<file path="config.mk">
export PLATFORM = ihp-sg13g2
export DESIGN_NAME = fare_code_sender
export DESIGN_NICKNAME = d
export VERILOG_FILES = /design/src/rtl/fare_code_sender.sv
export SDC_FILE = /design/constraint.sdc
export NUM_CORES = 1
export LEC_CHECK = 0
export BUFFER_PORTS_ARGS = -buffer_cell sg13g2_buf_2
export CAP_MARGIN = 10
export CORE_MARGIN = 30
export CORE_UTILIZATION = 35
export CTS_CLUSTER_DIAMETER = 200
export DETAILED_ROUTE_END_ITERATION = 8
export GPL_TIMING_DRIVEN = 0
export PLACE_DENSITY = 0.58
export RECOVER_POWER = 100
export SLEW_MARGIN = 20
export SYNTH_ARGS = -nofsm -noshare
export SYNTH_HDL_FRONTEND = slang
export SYNTH_SLANG_ARGS = --single-unit
</file>
<file path="constraint.sdc">
create_clock -name clk -period 1.1 [get_ports clk]
set_clock_uncertainty 0.1 [all_clocks]
set_input_delay 0.11 -clock clk [delete_from_list [all_inputs] [get_ports clk]]
set_output_delay 0.11 -clock clk [all_outputs]
set_load 0.05 [all_outputs]
</file>
<file path="src/rtl/fare_code_sender.sv">
// ============================================================================
// Module   : fare_code_sender
// Purpose  : Sends a latched fare code digit-by-digit to the turnstile
//            controller, waits for the door response, retries on timeout.
// Revision : 1.0 - initial release
// ============================================================================
`default_nettype none

module fare_code_sender #(
  parameter int NUM_DIGITS = 3,
  parameter int TIMEOUT    = 8,
  parameter int GAP_CYCLES = 2,
  parameter int MAX_RETRY  = 1
) (
  input  logic                    clk,
  input  logic                    reset,
  input  logic                    card_valid,
  input  logic [4*NUM_DIGITS-1:0] card_code,
  input  logic                    open_access_door,
  output logic                    card_ready,
  output logic                    valid_code,
  output logic [3:0]              access_code,
  output logic                    grant,
  output logic                    deny,
  output logic [1:0]              state_out
);

  localparam int CW  = 4 * NUM_DIGITS;
  localparam int TOP = 4 * (NUM_DIGITS - 1);
  localparam int DW  = $clog2(NUM_DIGITS + 1);
  localparam int TW  = $clog2(TIMEOUT + 1);
  localparam int GW  = $clog2(GAP_CYCLES + 1);
  localparam int RW  = (MAX_RETRY > 0) ? $clog2(MAX_RETRY + 1) : 1;

  localparam logic [DW-1:0] c_NUM_DIGITS = DW'(NUM_DIGITS);
  localparam logic [TW-1:0] c_TIMEOUT    = TW'(TIMEOUT);
  localparam logic [GW-1:0] c_GAP_CYCLES = GW'(GAP_CYCLES);
  localparam logic [RW-1:0] c_MAX_RETRY  = RW'(MAX_RETRY);

  typedef enum logic [1:0] {
    IDLE = 2'b00,
    SEND = 2'b01,
    WAIT = 2'b10,
    GAP  = 2'b11
  } state_t;

  state_t          r_state;
  logic [CW-1:0]   r_code;
  logic [CW-1:0]   r_shift;
  logic [DW-1:0]   r_dig_cnt;
  logic [TW-1:0]   r_timer;
  logic [GW-1:0]   r_gap_cnt;
  logic [RW-1:0]   r_retry;
  logic            r_resend;

  assign card_ready = (r_state == IDLE);
  assign state_out  = r_state;

  always_ff @(posedge clk or negedge reset) begin
    if (!reset) begin
      r_state     <= IDLE;
      r_code      <= '0;
      r_shift     <= '0;
      r_dig_cnt   <= '0;
      r_timer     <= '0;
      r_gap_cnt   <= '0;
      r_retry     <= '0;
      r_resend    <= 1'b0;
      valid_code  <= 1'b0;
      access_code <= 4'h0;
      grant       <= 1'b0;
      deny        <= 1'b0;
    end else begin
      grant <= 1'b0;
      deny  <= 1'b0;
      case (r_state)
        IDLE: begin
          if (card_valid) begin
            r_code      <= card_code;
            r_shift     <= card_code << 4;
            r_dig_cnt   <= DW'(1);
            r_retry     <= c_MAX_RETRY;
            valid_code  <= 1'b1;
            access_code <= card_code[TOP +: 4];
            r_state     <= SEND;
          end
        end
        SEND: begin
          if (r_dig_cnt == c_NUM_DIGITS) begin
            valid_code  <= 1'b0;
            access_code <= 4'h0;
            r_timer     <= TW'(1);
            r_state     <= WAIT;
          end else begin
            access_code <= r_shift[CW-1 -: 4];
            r_shift     <= r_shift << 4;
            r_dig_cnt   <= r_dig_cnt + 1'b1;
          end
        end
        WAIT: begin
          // a door response on the final timer cycle still counts as a grant
          if (open_access_door) begin
            grant     <= 1'b1;
            r_resend  <= 1'b0;
            r_gap_cnt <= GW'(1);
            r_state   <= GAP;
          end else if (r_timer == c_TIMEOUT) begin
            if (r_retry != '0) begin
              r_retry  <= r_retry - 1'b1;
              r_resend <= 1'b1;
            end else begin
              deny     <= 1'b1;
              r_resend <= 1'b0;
            end
            r_gap_cnt <= GW'(1);
            r_state   <= GAP;
          end else begin
            r_timer <= r_timer + 1'b1;
          end
        end
        default: begin
          if (r_gap_cnt == c_GAP_CYCLES) begin
            if (r_resend) begin
              r_shift     <= r_code << 4;
              r_dig_cnt   <= DW'(1);
              valid_code  <= 1'b1;
              access_code <= r_code[TOP +: 4];
              r_resend    <= 1'b0;
              r_state     <= SEND;
            end else begin
              r_state <= IDLE;
            end
          end else begin
            r_gap_cnt <= r_gap_cnt + 1'b1;
          end
        end
      endcase
    end
  end

endmodule

`default_nettype wire

</file>
==> results.sh, run 1 <==
export IMPL_status="finished, violations left"
export IMPL_violations="negative setup slack"
export IMPL_root_buffer="buf_4"
export IMPL_cts_sinks=39
export IMPL_place_inst=218
export IMPL_rrSetupSlack_ps=-60
export IMPL_drive_gt1_share_pct=24.2
export IMPL_io_pins=26
export IMPL_grt_antenna_before_repair=0
export IMPL_io_buffers=25
export IMPL_ys_types=25
export IMPL_synth_cell_area_um2=3370
export IMPL_final_cell_mix="dfrbpq_1, buf_1, buf_2"
export IMPL_core_area_um2=9250
export IMPL_maxSlewViolCount=0
export IMPL_grt_ovfl_total=0
export IMPL_drt_metal2_wl_mm=3.90
export IMPL_fin_cells=265
export IMPL_cp_start_kind="flop"
export IMPL_hold_viol=0
export IMPL_cp_slowest_stage_delay_ps=200
export IMPL_fin_ws_ps=-59.5
export IMPL_irDropWorstVdd_uv=9500
export IMPL_rows=25
export IMPL_maxClockFrequency_mhz=862
export IMPL_syn_area_per_cell_um2=19.1
export IMPL_num_antenna_cells=0
export IMPL_crit_required_ps=1110
export IMPL_syn2layout_area_growth_pct=35.6
export IMPL_syn_nets=193
export IMPL_period_share_pct=105
export IMPL_cp_end_kind="flop"
export IMPL_nWellTaps=0
export IMPL_rsz0062_at_grt="yes"
export IMPL_critPathMostFrequentCell="buf_8"
export IMPL_hp_start="card_valid"
export IMPL_synth_area_top_cells="dfrbpq_1, mux2_1, a22oi_1"
export IMPL_grt_usage_pct=3.97
export IMPL_reg2reg_from="state_out[0]"
export IMPL_hp_class="input port to flop"
export IMPL_p_int_mw=4.53
export IMPL_synth_seq_area_share_pct=56.7
export IMPL_vias_per_cell=5.78
export IMPL_p_per_area_nw_per_um2=1370
export IMPL_drv_fanout=0
export IMPL_timing_critical_path_cells="buf_8 -> buf_16 -> and2_1 -> a22oi_1 -> buf_2 -> nor2_2 -> buf_8 -> mux2_1"
export IMPL_hold_path_end="state_out[0]"
export IMPL_wl_metal4_um=17
export IMPL_worstReg2RegEnd="r_shift[4]"
export IMPL_place_congestion=0.479
export IMPL_synth_top_area_share_pct=56.7
export IMPL_hpwl_mm=4.90
export IMPL_fillCellCount=538
export IMPL_path_max_fanout=5
export IMPL_pwr_share_comb_pct=40.9
export IMPL_crit_path_top_delay_cell="dfrbpq_2"
export IMPL_pwr_share_clk_pct=11.1
export IMPL_die_area_um2=25000
export IMPL_num_vias=1533
export IMPL_start_util_pct=36.5
export IMPL_die_w_um=158
export IMPL_htreeDepth=3
export IMPL_cap_violations=0
export IMPL_die_height_um=158
export IMPL_grt_max_degree=9
export IMPL_cts_tree="built"
export IMPL_metal3_wirelength_mm=3.01
export IMPL_first_iter_violations=62
export IMPL_synthCells=177
export IMPL_drc=0
export IMPL_final_nets=277
export IMPL_pre_cts_ws_ps=-600
export IMPL_grt_pass1_vias=1654
export IMPL_grt_pass1_wl_mm=10.6
export IMPL_yosysWarningCount=1
export IMPL_cts_clk_slew_worst_paths_ps=40
export IMPL_routed_wirelength_mm=6.93
export IMPL_ys_ff_latch=39
export IMPL_ant_nets=0
export IMPL_worstSkewPairLatency_ps=230
export IMPL_power_net_switching_mw=1.74
export IMPL_period_minus_slack_ps=1160
export IMPL_tightest_slew_ps=284
export IMPL_worstPathArrival_ps=1170
export IMPL_routedWlPerCell_um=26.1
export IMPL_path_class="flop to flop"
export IMPL_power_share_switching_pct=27.8
export IMPL_worstRegToRegCells=8
export IMPL_cts_buffers=9
export IMPL_yosys_area_top_type="dfrbpq_1"
export IMPL_cts_max_path_buffers=2
export IMPL_power_leakage_nw=325
export IMPL_final_common_cell="dfrbpq_1"
export IMPL_setup_violations=9
export IMPL_first_pass_iters=4
export IMPL_hold_depth=3
export IMPL_max_slew_margin_rel_pct=88.7
export IMPL_p_seq_share_pct=48.0
-- per-stage QoR --
step	setup TNS (ps)	hold slack [ps]	instance area [um2]	utilization, %	power (mW)
after CTS	-522	23.3	4420	47.8	6.10
final	-436	35.2	4570	49.4	6.27
after global placement	-1480	190	3630	39.2	4.85
after floorplan	-2050	107	3400	-	4.41
after global routing	-1480	33.5	4570	49.4	6.60
after detailed placement	-12050	195	3750	40.5	4.96
-- power by group through the flow --
| stage | Sequential (mW) | Combinational (mW) | Clock, mW |
|---|---|---|---|
| 2_1_floorplan | 3.15 | 1.26 | 0 |
| 3_3_place_gp | 3.02 | 1.83 | 0 |
| 3_5_place_dp | 3.03 | 1.92 | 0 |
| 4_1_cts | 3.00 | 2.39 | 0.714 |
| 5_1_grt | 3.07 | 2.76 | 0.766 |
| 6_report | 3.01 | 2.56 | 0.696 |
-- repair_timing --
action | 4_1_cts | 5_1_grt
hold buffers | 13 | 0
hold endpoints to repair | 13 | 0
pin swaps | 6 | 7
gates resized for setup | 28 | 21
setup buffers | 14 | 7
endpoints found under the setup margin | 39 | 36
cloned | 0 | 0
-- cell usage after synthesis --
cell type,n
nor2b_2,1
buf_2,1
buf_4,3
nor4_1,1
nor2_2,2
nor4_2,1
buf_1,3
xor2_1,1
mux2_1,20
nor3_1,2
nor2b_1,10
and2_1,6
a22oi_1,13
a21oi_1,14
nand3b_1,1
nand2b_1,3
dfrbpq_1,39
nand2_2,1
nor2_1,5
nand2_1,8
or2_1,3
nand3_1,6
a21o_1,8
o21ai_1,13
inv_1,12
-- worst max path at each step --
stage	to	slack [ps]	depth (start not counted)	start
final	r_shift[4]	-60	8	state_out[0]
after global routing	r_shift[10]	-100	8	state_out[0]
after CTS	r_shift[5]	-70	8	state_out[0]
after detailed placement	r_code[0]	-600	8	state_out[0]
after global placement	r_code[3]	-110	5	state_out[0]
after floorplan	r_code[0]	-170	5	state_out[0]
-- layer usage --
layer	track usage, %	part of all wire (%)	vias up
Metal2	10.1	56	698
Metal5	0	0	-
Metal1	-	-	827
Metal3	6.25	43	8
Metal4	0	0.25	0
-- sequential cells by signal, indices dropped and copies added (netlist names) --
name / cells
r_code: 12
r_shift: 8
access_code: 4
r_timer: 4
r_dig_cnt: 2
r_gap_cnt: 2
state_out: 2
deny: 1
grant: 1
r_resend: 1
r_retry: 1
valid_code: 1
-- kinds of logic (layout without fill, tap and decap cells) --
kind of cell | count (synthesis) | after routing | share of synthesized area [%]
AND/OR/NAND/NOR | 50 | 50 | 13.6
AO/OA/AOI/OAI | 48 | 48 | 14.5
flip-flops | 39 | 39 | 56.7
multiplexers | 20 | 20 | 10.8
buffers and inverters | 19 | 107 | 4.14
XOR/XNOR | 1 | 1 | 0.430
-- critical path, delay by kind of cell, from the launching register on --
| family | cells | cell delay [ps] |
|---|---|---|
| compound gates | 1 | 70 |
| mux | 1 | 150 |
| buf+inv | 4 | 350 |
| simple gates | 2 | 170 |
| flops | 1 | 200 |
-- layout make-up --
type,count,area (um2),share of cell area [%]
Sequential cell,39,1920,41.9
Buffer,6,94.3,2.06
Clock buffer,14,167,3.65
Multi-Input combinational cell,119,1360,29.8
Clock inverter,1,5.44,0.119
Inverter,12,65.3,1.43
Timing Repair Buffer,74,962,21.0
No activity file was read; power rests on OpenSTA's default activity.
==> run 2: changes to the inputs <==
Settings changed: CORE_UTILIZATION 35 to 50, PLACE_DENSITY 0.58 to 0.77.
==> run 2 against run 1 <==
  * The flow still finishes with violations (negative setup slack)
  * Clock power grew 2%
  * Via count grew 4.2%
  * Die area shrank 19%
  * Non-clock buffer count grew 5
  * Sequential share of layout area grew 0.29 points
  * Routed wire length shrank 0.49%
  * First-iteration DRC count grew 71%
  * Cell count grew 2.3%
  * Global-route usage grew 0.69 points
  * Critical endpoint is now r_code[4]
==> results.sh, run 2 (synthesis gave the netlist of run 1 again) <==
export IMPL_drc=0
export IMPL_core_area_um2=6480
export IMPL_grt_max_degree=9
export IMPL_hpwl_mm=4.63
export IMPL_drt_metal2_wl_mm=3.99
export IMPL_cts_max_path_buffers=2
export IMPL_cts_tree="built"
export IMPL_cts_sinks=39
export IMPL_num_vias=1598
export IMPL_nWellTaps=0
export IMPL_hp_start="card_valid"
export IMPL_grt_usage_pct=4.66
export IMPL_fin_ws_ps=-91.3
export IMPL_status="finished, violations left"
export IMPL_first_pass_iters=4
export IMPL_cts_buffers=9
export IMPL_place_area_um2=3740
export IMPL_rsz0062_at_grt="yes"
export IMPL_maxSlewViolCount=0
export IMPL_irDropWorstVdd_uv=10200
export IMPL_max_slew_margin_rel_pct=90.3
export IMPL_grt_pass1_vias=1580
export IMPL_crit_required_ps=1110
export IMPL_metal3_wirelength_mm=2.78
export IMPL_htreeDepth=3
export IMPL_worstPathArrival_ps=1200
export IMPL_largest_register="r_code"
export IMPL_first_iter_violations=106
export IMPL_hp_class="input port to flop"
export IMPL_final_nets=282
export IMPL_final_common_cell="buf_1"
export IMPL_grt_antenna_before_repair=0
export IMPL_die_height_um=142
export IMPL_pre_cts_ws_ps=-344
export IMPL_cts_clk_slew_worst_paths_ps=50
export IMPL_grt_pass1_wl_mm=10.3
export IMPL_cp_start_kind="flop"
export IMPL_ant_nets=0
export IMPL_final_cell_mix="buf_1, dfrbpq_1, buf_2"
export IMPL_place_inst=217
export IMPL_drive_gt1_share_pct=22.5
export IMPL_p_per_area_nw_per_um2=1380
export IMPL_die_w_um=142
export IMPL_finalPower_mw=6.27
export IMPL_largest_reg_flops=12
export IMPL_num_antenna_cells=0
export IMPL_path_max_fanout=8
export IMPL_reg_top3="r_code (12), r_shift (8)"
export IMPL_setup_violations=25
export IMPL_maxClockFrequency_mhz=839
export IMPL_routedWlPerCell_um=25.4
export IMPL_grt_ovfl_total=0
export IMPL_io_buffers=25
export IMPL_worstSkewPairLatency_ps=230
export IMPL_place_congestion=0.479
export IMPL_cap_violations=0
export IMPL_die_area_um2=20200
export IMPL_period_minus_slack_ps=1190
export IMPL_syn2layout_area_growth_pct=34.5
export IMPL_vias_per_cell=5.90
export IMPL_reg2reg_from="state_out[0]"
export IMPL_cp_end_kind="flop"
export IMPL_root_buffer="buf_4"
export IMPL_tightest_slew_ps=242
export IMPL_rows=21
export IMPL_path_class="flop to flop"
export IMPL_wl_metal4_um=127
export IMPL_routed_wirelength_mm=6.89
export IMPL_start_util_pct=52.1
export IMPL_io_pins=26
export IMPL_violations="negative setup slack"
export IMPL_fin_area_um2=4540
export IMPL_period_share_pct=108
export IMPL_crit_start="state_out[0]"
export IMPL_power_leakage_nw=159
export IMPL_hold_viol=0
export IMPL_fin_cells=271
export IMPL_drv_fanout=0
[run 2: cell types whose count changed in the layout (fill, tap and decap cells not counted)]
cell,before,now
nand2b_2,1,0
nor2b_2,3,4
dfrbpq_1,36,37
buf_1,34,42
dfrbpq_2,3,2
nor2b_1,8,7
buf_16,3,1
nand2b_1,2,3
[run 2: area by class of cell]
cell class	count	area, um2
flip-flops and latches	39	1910
fillers	289	1940
inverters	12	65.3
clock inverters	1	5.44
repair buffers	78	927
clock buffers	15	174
multi-input cells	119	1360
plain buffers	7	88.9
[run 2: routing by layer]
metal	up-vias	share of wire, %	track usage, %
Metal1	838	-	-
Metal4	0	1.8	0
Metal5	-	0	0
Metal2	731	58	12.6
Metal3	29	40	6.72
[run 2: worst max-delay path, stage by stage (launching register included)]
cell and delay (ps):
dfrbpq_2 200, buf_8 80, buf_1 90, nor2_2 100, buf_8 110, nand2_2 60, buf_2 100, buf_8 90
mux2_1 140
[run 2: worst paths after layout]
kind | to | slack, ps | cells past startpoint
setup / recovery | r_code[4] | -90 | 8
hold / removal | state_out[0] | 40 | 3
setup reg to reg | r_code[4] | -90 | 8
hold reg to reg | access_code[0] | 210 | 1
max in group asynchronous | r_code[1] | 440 | 3
min in group asynchronous | r_shift[5] | 150 | 2
[run 2: timing repair]
action	in CTS	in global routing
gates cloned	0	0
hold buffers	13	0
resized for setup	21	19
setup buffers	14	12
setup endpoints to repair	39	30
pin swaps	5	5
hold endpoints to repair	13	0
[run 2: stage by stage]
step | TNS (ps) | utilization, % | hold WS (ps)
floorplan | -2050 | - | 107
global placement | -694 | 56.1 | 187
detailed placement | -7580 | 57.7 | 203
CTS | -263 | 67.2 | 20.4
global route | -2050 | 70.1 | 57.0
finish | -1390 | 70.1 | 44.5
[run 2: report_power, final]
group          internal (mW)  total (mW)  switching [mW]
clock network          0.364       0.708           0.344
registers               2.77        3.01           0.241
logic                   1.36        2.55            1.19
==> run 3: changes to the inputs <==
Settings changed: CORE_MARGIN 30 to 17, GPL_TIMING_DRIVEN 0 to not set.
==> run 3 against run 2 <==
  * The flow still finishes with violations (negative setup slack)
  * Critical path depth fell by 2
  * First-iteration DRC count shrank 11%
  * Sequential share of layout area is 2.9 points higher
  * Critical path type unchanged
  * Critical endpoint is now access_code[1]
  * Highest routed layer is now Metal5
==> results.sh, run 3 (synthesis gave the netlist of run 1 again) <==
export IMPL_largest_reg_flops=12
export IMPL_period_minus_slack_ps=1120
export IMPL_grt_ovfl_total=0
export IMPL_seq_area_um2=1910
export IMPL_fin_cells=255
export IMPL_first_iter_violations=94
export IMPL_htreeDepth=3
export IMPL_grt_antenna_before_repair=0
export IMPL_io_buffers=25
export IMPL_power_share_switching_pct=28.4
export IMPL_fin_ws_ps=-16.2
export IMPL_p_per_area_nw_per_um2=1380
export IMPL_routed_wirelength_mm=6.20
export IMPL_num_vias=1592
export IMPL_path_depth=6
export IMPL_nWellTaps=0
export IMPL_crit_required_ps=1110
export IMPL_grt_pass1_wl_mm=10.1
export IMPL_reg_top3="r_code (12), r_shift (8)"
export IMPL_start_util_pct=52.1
export IMPL_worstSkewPairLatency_ps=220
export IMPL_drc=0
export IMPL_timing_critical_path_cells="or2_1 -> a22oi_1 -> buf_2 -> buf_1 -> a21oi_1 -> a21o_1"
export IMPL_grt_max_degree=9
export IMPL_irDropWorstVdd_uv=11000
export IMPL_cts_clk_slew_worst_paths_ps=40
export IMPL_path_max_fanout=8
export IMPL_syn2layout_area_growth_pct=25.8
export IMPL_cp_end_kind="flop"
export IMPL_io_pins=26
export IMPL_rows=21
export IMPL_pre_cts_ws_ps=14.4
export IMPL_metal3_wirelength_mm=2.60
export IMPL_cts_buffers=9
export IMPL_final_common_cell="dfrbpq_1"
export IMPL_final_cell_mix="dfrbpq_1, buf_1, buf_2"
export IMPL_violations="negative setup slack"
export IMPL_num_antenna_cells=0
export IMPL_worstPathArrival_ps=1120
export IMPL_place_inst=221
export IMPL_hold_viol=0
export IMPL_first_pass_iters=4
export IMPL_crit_buf_inv=2
export IMPL_largest_register="r_code"
export IMPL_vias_per_cell=6.24
export IMPL_status="finished, violations left"
export IMPL_hp_class="input port to flop"
export IMPL_path_delay_family="compound AO/OA/AOI/OAI gates"
export IMPL_hold_depth=3
export IMPL_worstRegToRegCells=6
export IMPL_place_congestion=0.484
export IMPL_setup_violations=1
export IMPL_fillCellCount=301
export IMPL_drt_metal2_wl_mm=3.33
export IMPL_crit_path_top_delay_cell="dfrbpq_2"
export IMPL_power_leakage_nw=173
export IMPL_pwr_share_comb_pct=36.3
export IMPL_power_net_switching_mw=1.66
export IMPL_path_class="flop to flop"
export IMPL_ant_nets=0
export IMPL_maxSlewViolCount=0
export IMPL_maxClockFrequency_mhz=896
export IMPL_period_share_pct=101
export IMPL_drv_fanout=0
export IMPL_die_w_um=116
export IMPL_layout_core_utilization_pct=65.5
export IMPL_pwr_share_clk_pct=11.7
export IMPL_wl_metal4_um=254
export IMPL_final_nets=267
export IMPL_die_height_um=116
export IMPL_cts_tree="built"
export IMPL_p_int_mw=4.18
export IMPL_hold_ws_ps=78.2
export IMPL_multiInputGateArea_um2=1330
export IMPL_max_slew_margin_rel_pct=90.9
export IMPL_cts_max_path_buffers=2
export IMPL_routedWlPerCell_um=24.3
export IMPL_cap_violations=0
export IMPL_root_buffer="buf_4"
export IMPL_tightest_slew_ps=228
export IMPL_die_area_um2=13500
export IMPL_p_seq_share_pct=52.0
export IMPL_grt_usage_pct=6.70
export IMPL_cts_sinks=39
export IMPL_cp_slowest_stage_delay_ps=210
export IMPL_hpwl_mm=4.48
export IMPL_rsz0062_at_grt="yes"
export IMPL_drive_gt1_share_pct=18.0
export IMPL_grt_pass1_vias=1578
export IMPL_core_area_um2=6480
export IMPL_finalPower_mw=5.84
export IMPL_cp_start_kind="flop"
## run 3: cell types whose count changed in the layout (fill, tap and decap cells not counted), moves of 2 or more
cell,before,now
nor2b_2,4,2
a21oi_2,5,1
buf_1,42,34
nor2b_1,7,9
buf_8,12,5
a21oi_1,9,13
## run 3: repair_timing
| item | 4_1_cts | 5_1_grt |
|---|---|---|
| setup buffers | 3 | 4 |
| pin swaps | 2 | 3 |
| gates resized for setup | 3 | 14 |
| hold buffers | 13 | 0 |
| endpoints found under the setup margin | 3 | 24 |
| hold endpoints to repair | 13 | 0 |
## run 3: worst paths after layout
kind | startpoint | slack (ps) | to
hold / removal | card_valid | 80 | state_out[0]
setup / recovery | state_out[0] | -20 | access_code[1]
hold reg to reg | access_code[0] | 210 | access_code[0]
setup reg to reg | state_out[0] | -20 | access_code[1]
max in group asynchronous | reset | 330 | r_shift[8]
min in group asynchronous | reset | 130 | r_dig_cnt[0]
## run 3: routing by layer
layer / global-route usage (%) / share of wire [%]
Metal5: 0 / 0.21
Metal4: 0.141 / 4.1
Metal3: 9.60 / 42
Metal2: 18.3 / 54
## run 3: tightest hold or removal path, delay by kind of cell
family / cells / cell delay [ps]
buffers and inverters: 1 / 80
AND/OR/NAND/NOR: 2 / 170
## run 3: cell type report
class | instances | share of cell area, %
flip-flops and latches | 39 | 45.1
multi-input cells | 119 | 31.4
repair buffers | 70 | 17.9
clock buffers | 14 | 3.93
inverters | 12 | 1.54
clock inverters | 1 | 0.128
## run 3: power groups by stage
| stage | logic (mW) | registers (mW) | clock network [mW] |
|---|---|---|---|
| after floorplan | 1.26 | 3.15 | 0 |
| after global placement | 1.83 | 3.02 | 0 |
| after detailed placement | 1.90 | 3.05 | 0 |
| after CTS | 1.98 | 3.03 | 0.695 |
| after global routing | 2.31 | 3.09 | 0.761 |
| final | 2.12 | 3.04 | 0.685 |
## run 3: stage by stage
step	instance area, um2	setup TNS, ps
final	4240	-16.2
after global routing	4240	-226
after CTS	4200	0
after detailed placement	3780	0
after global placement	3780	0
after floorplan	3400	-2050
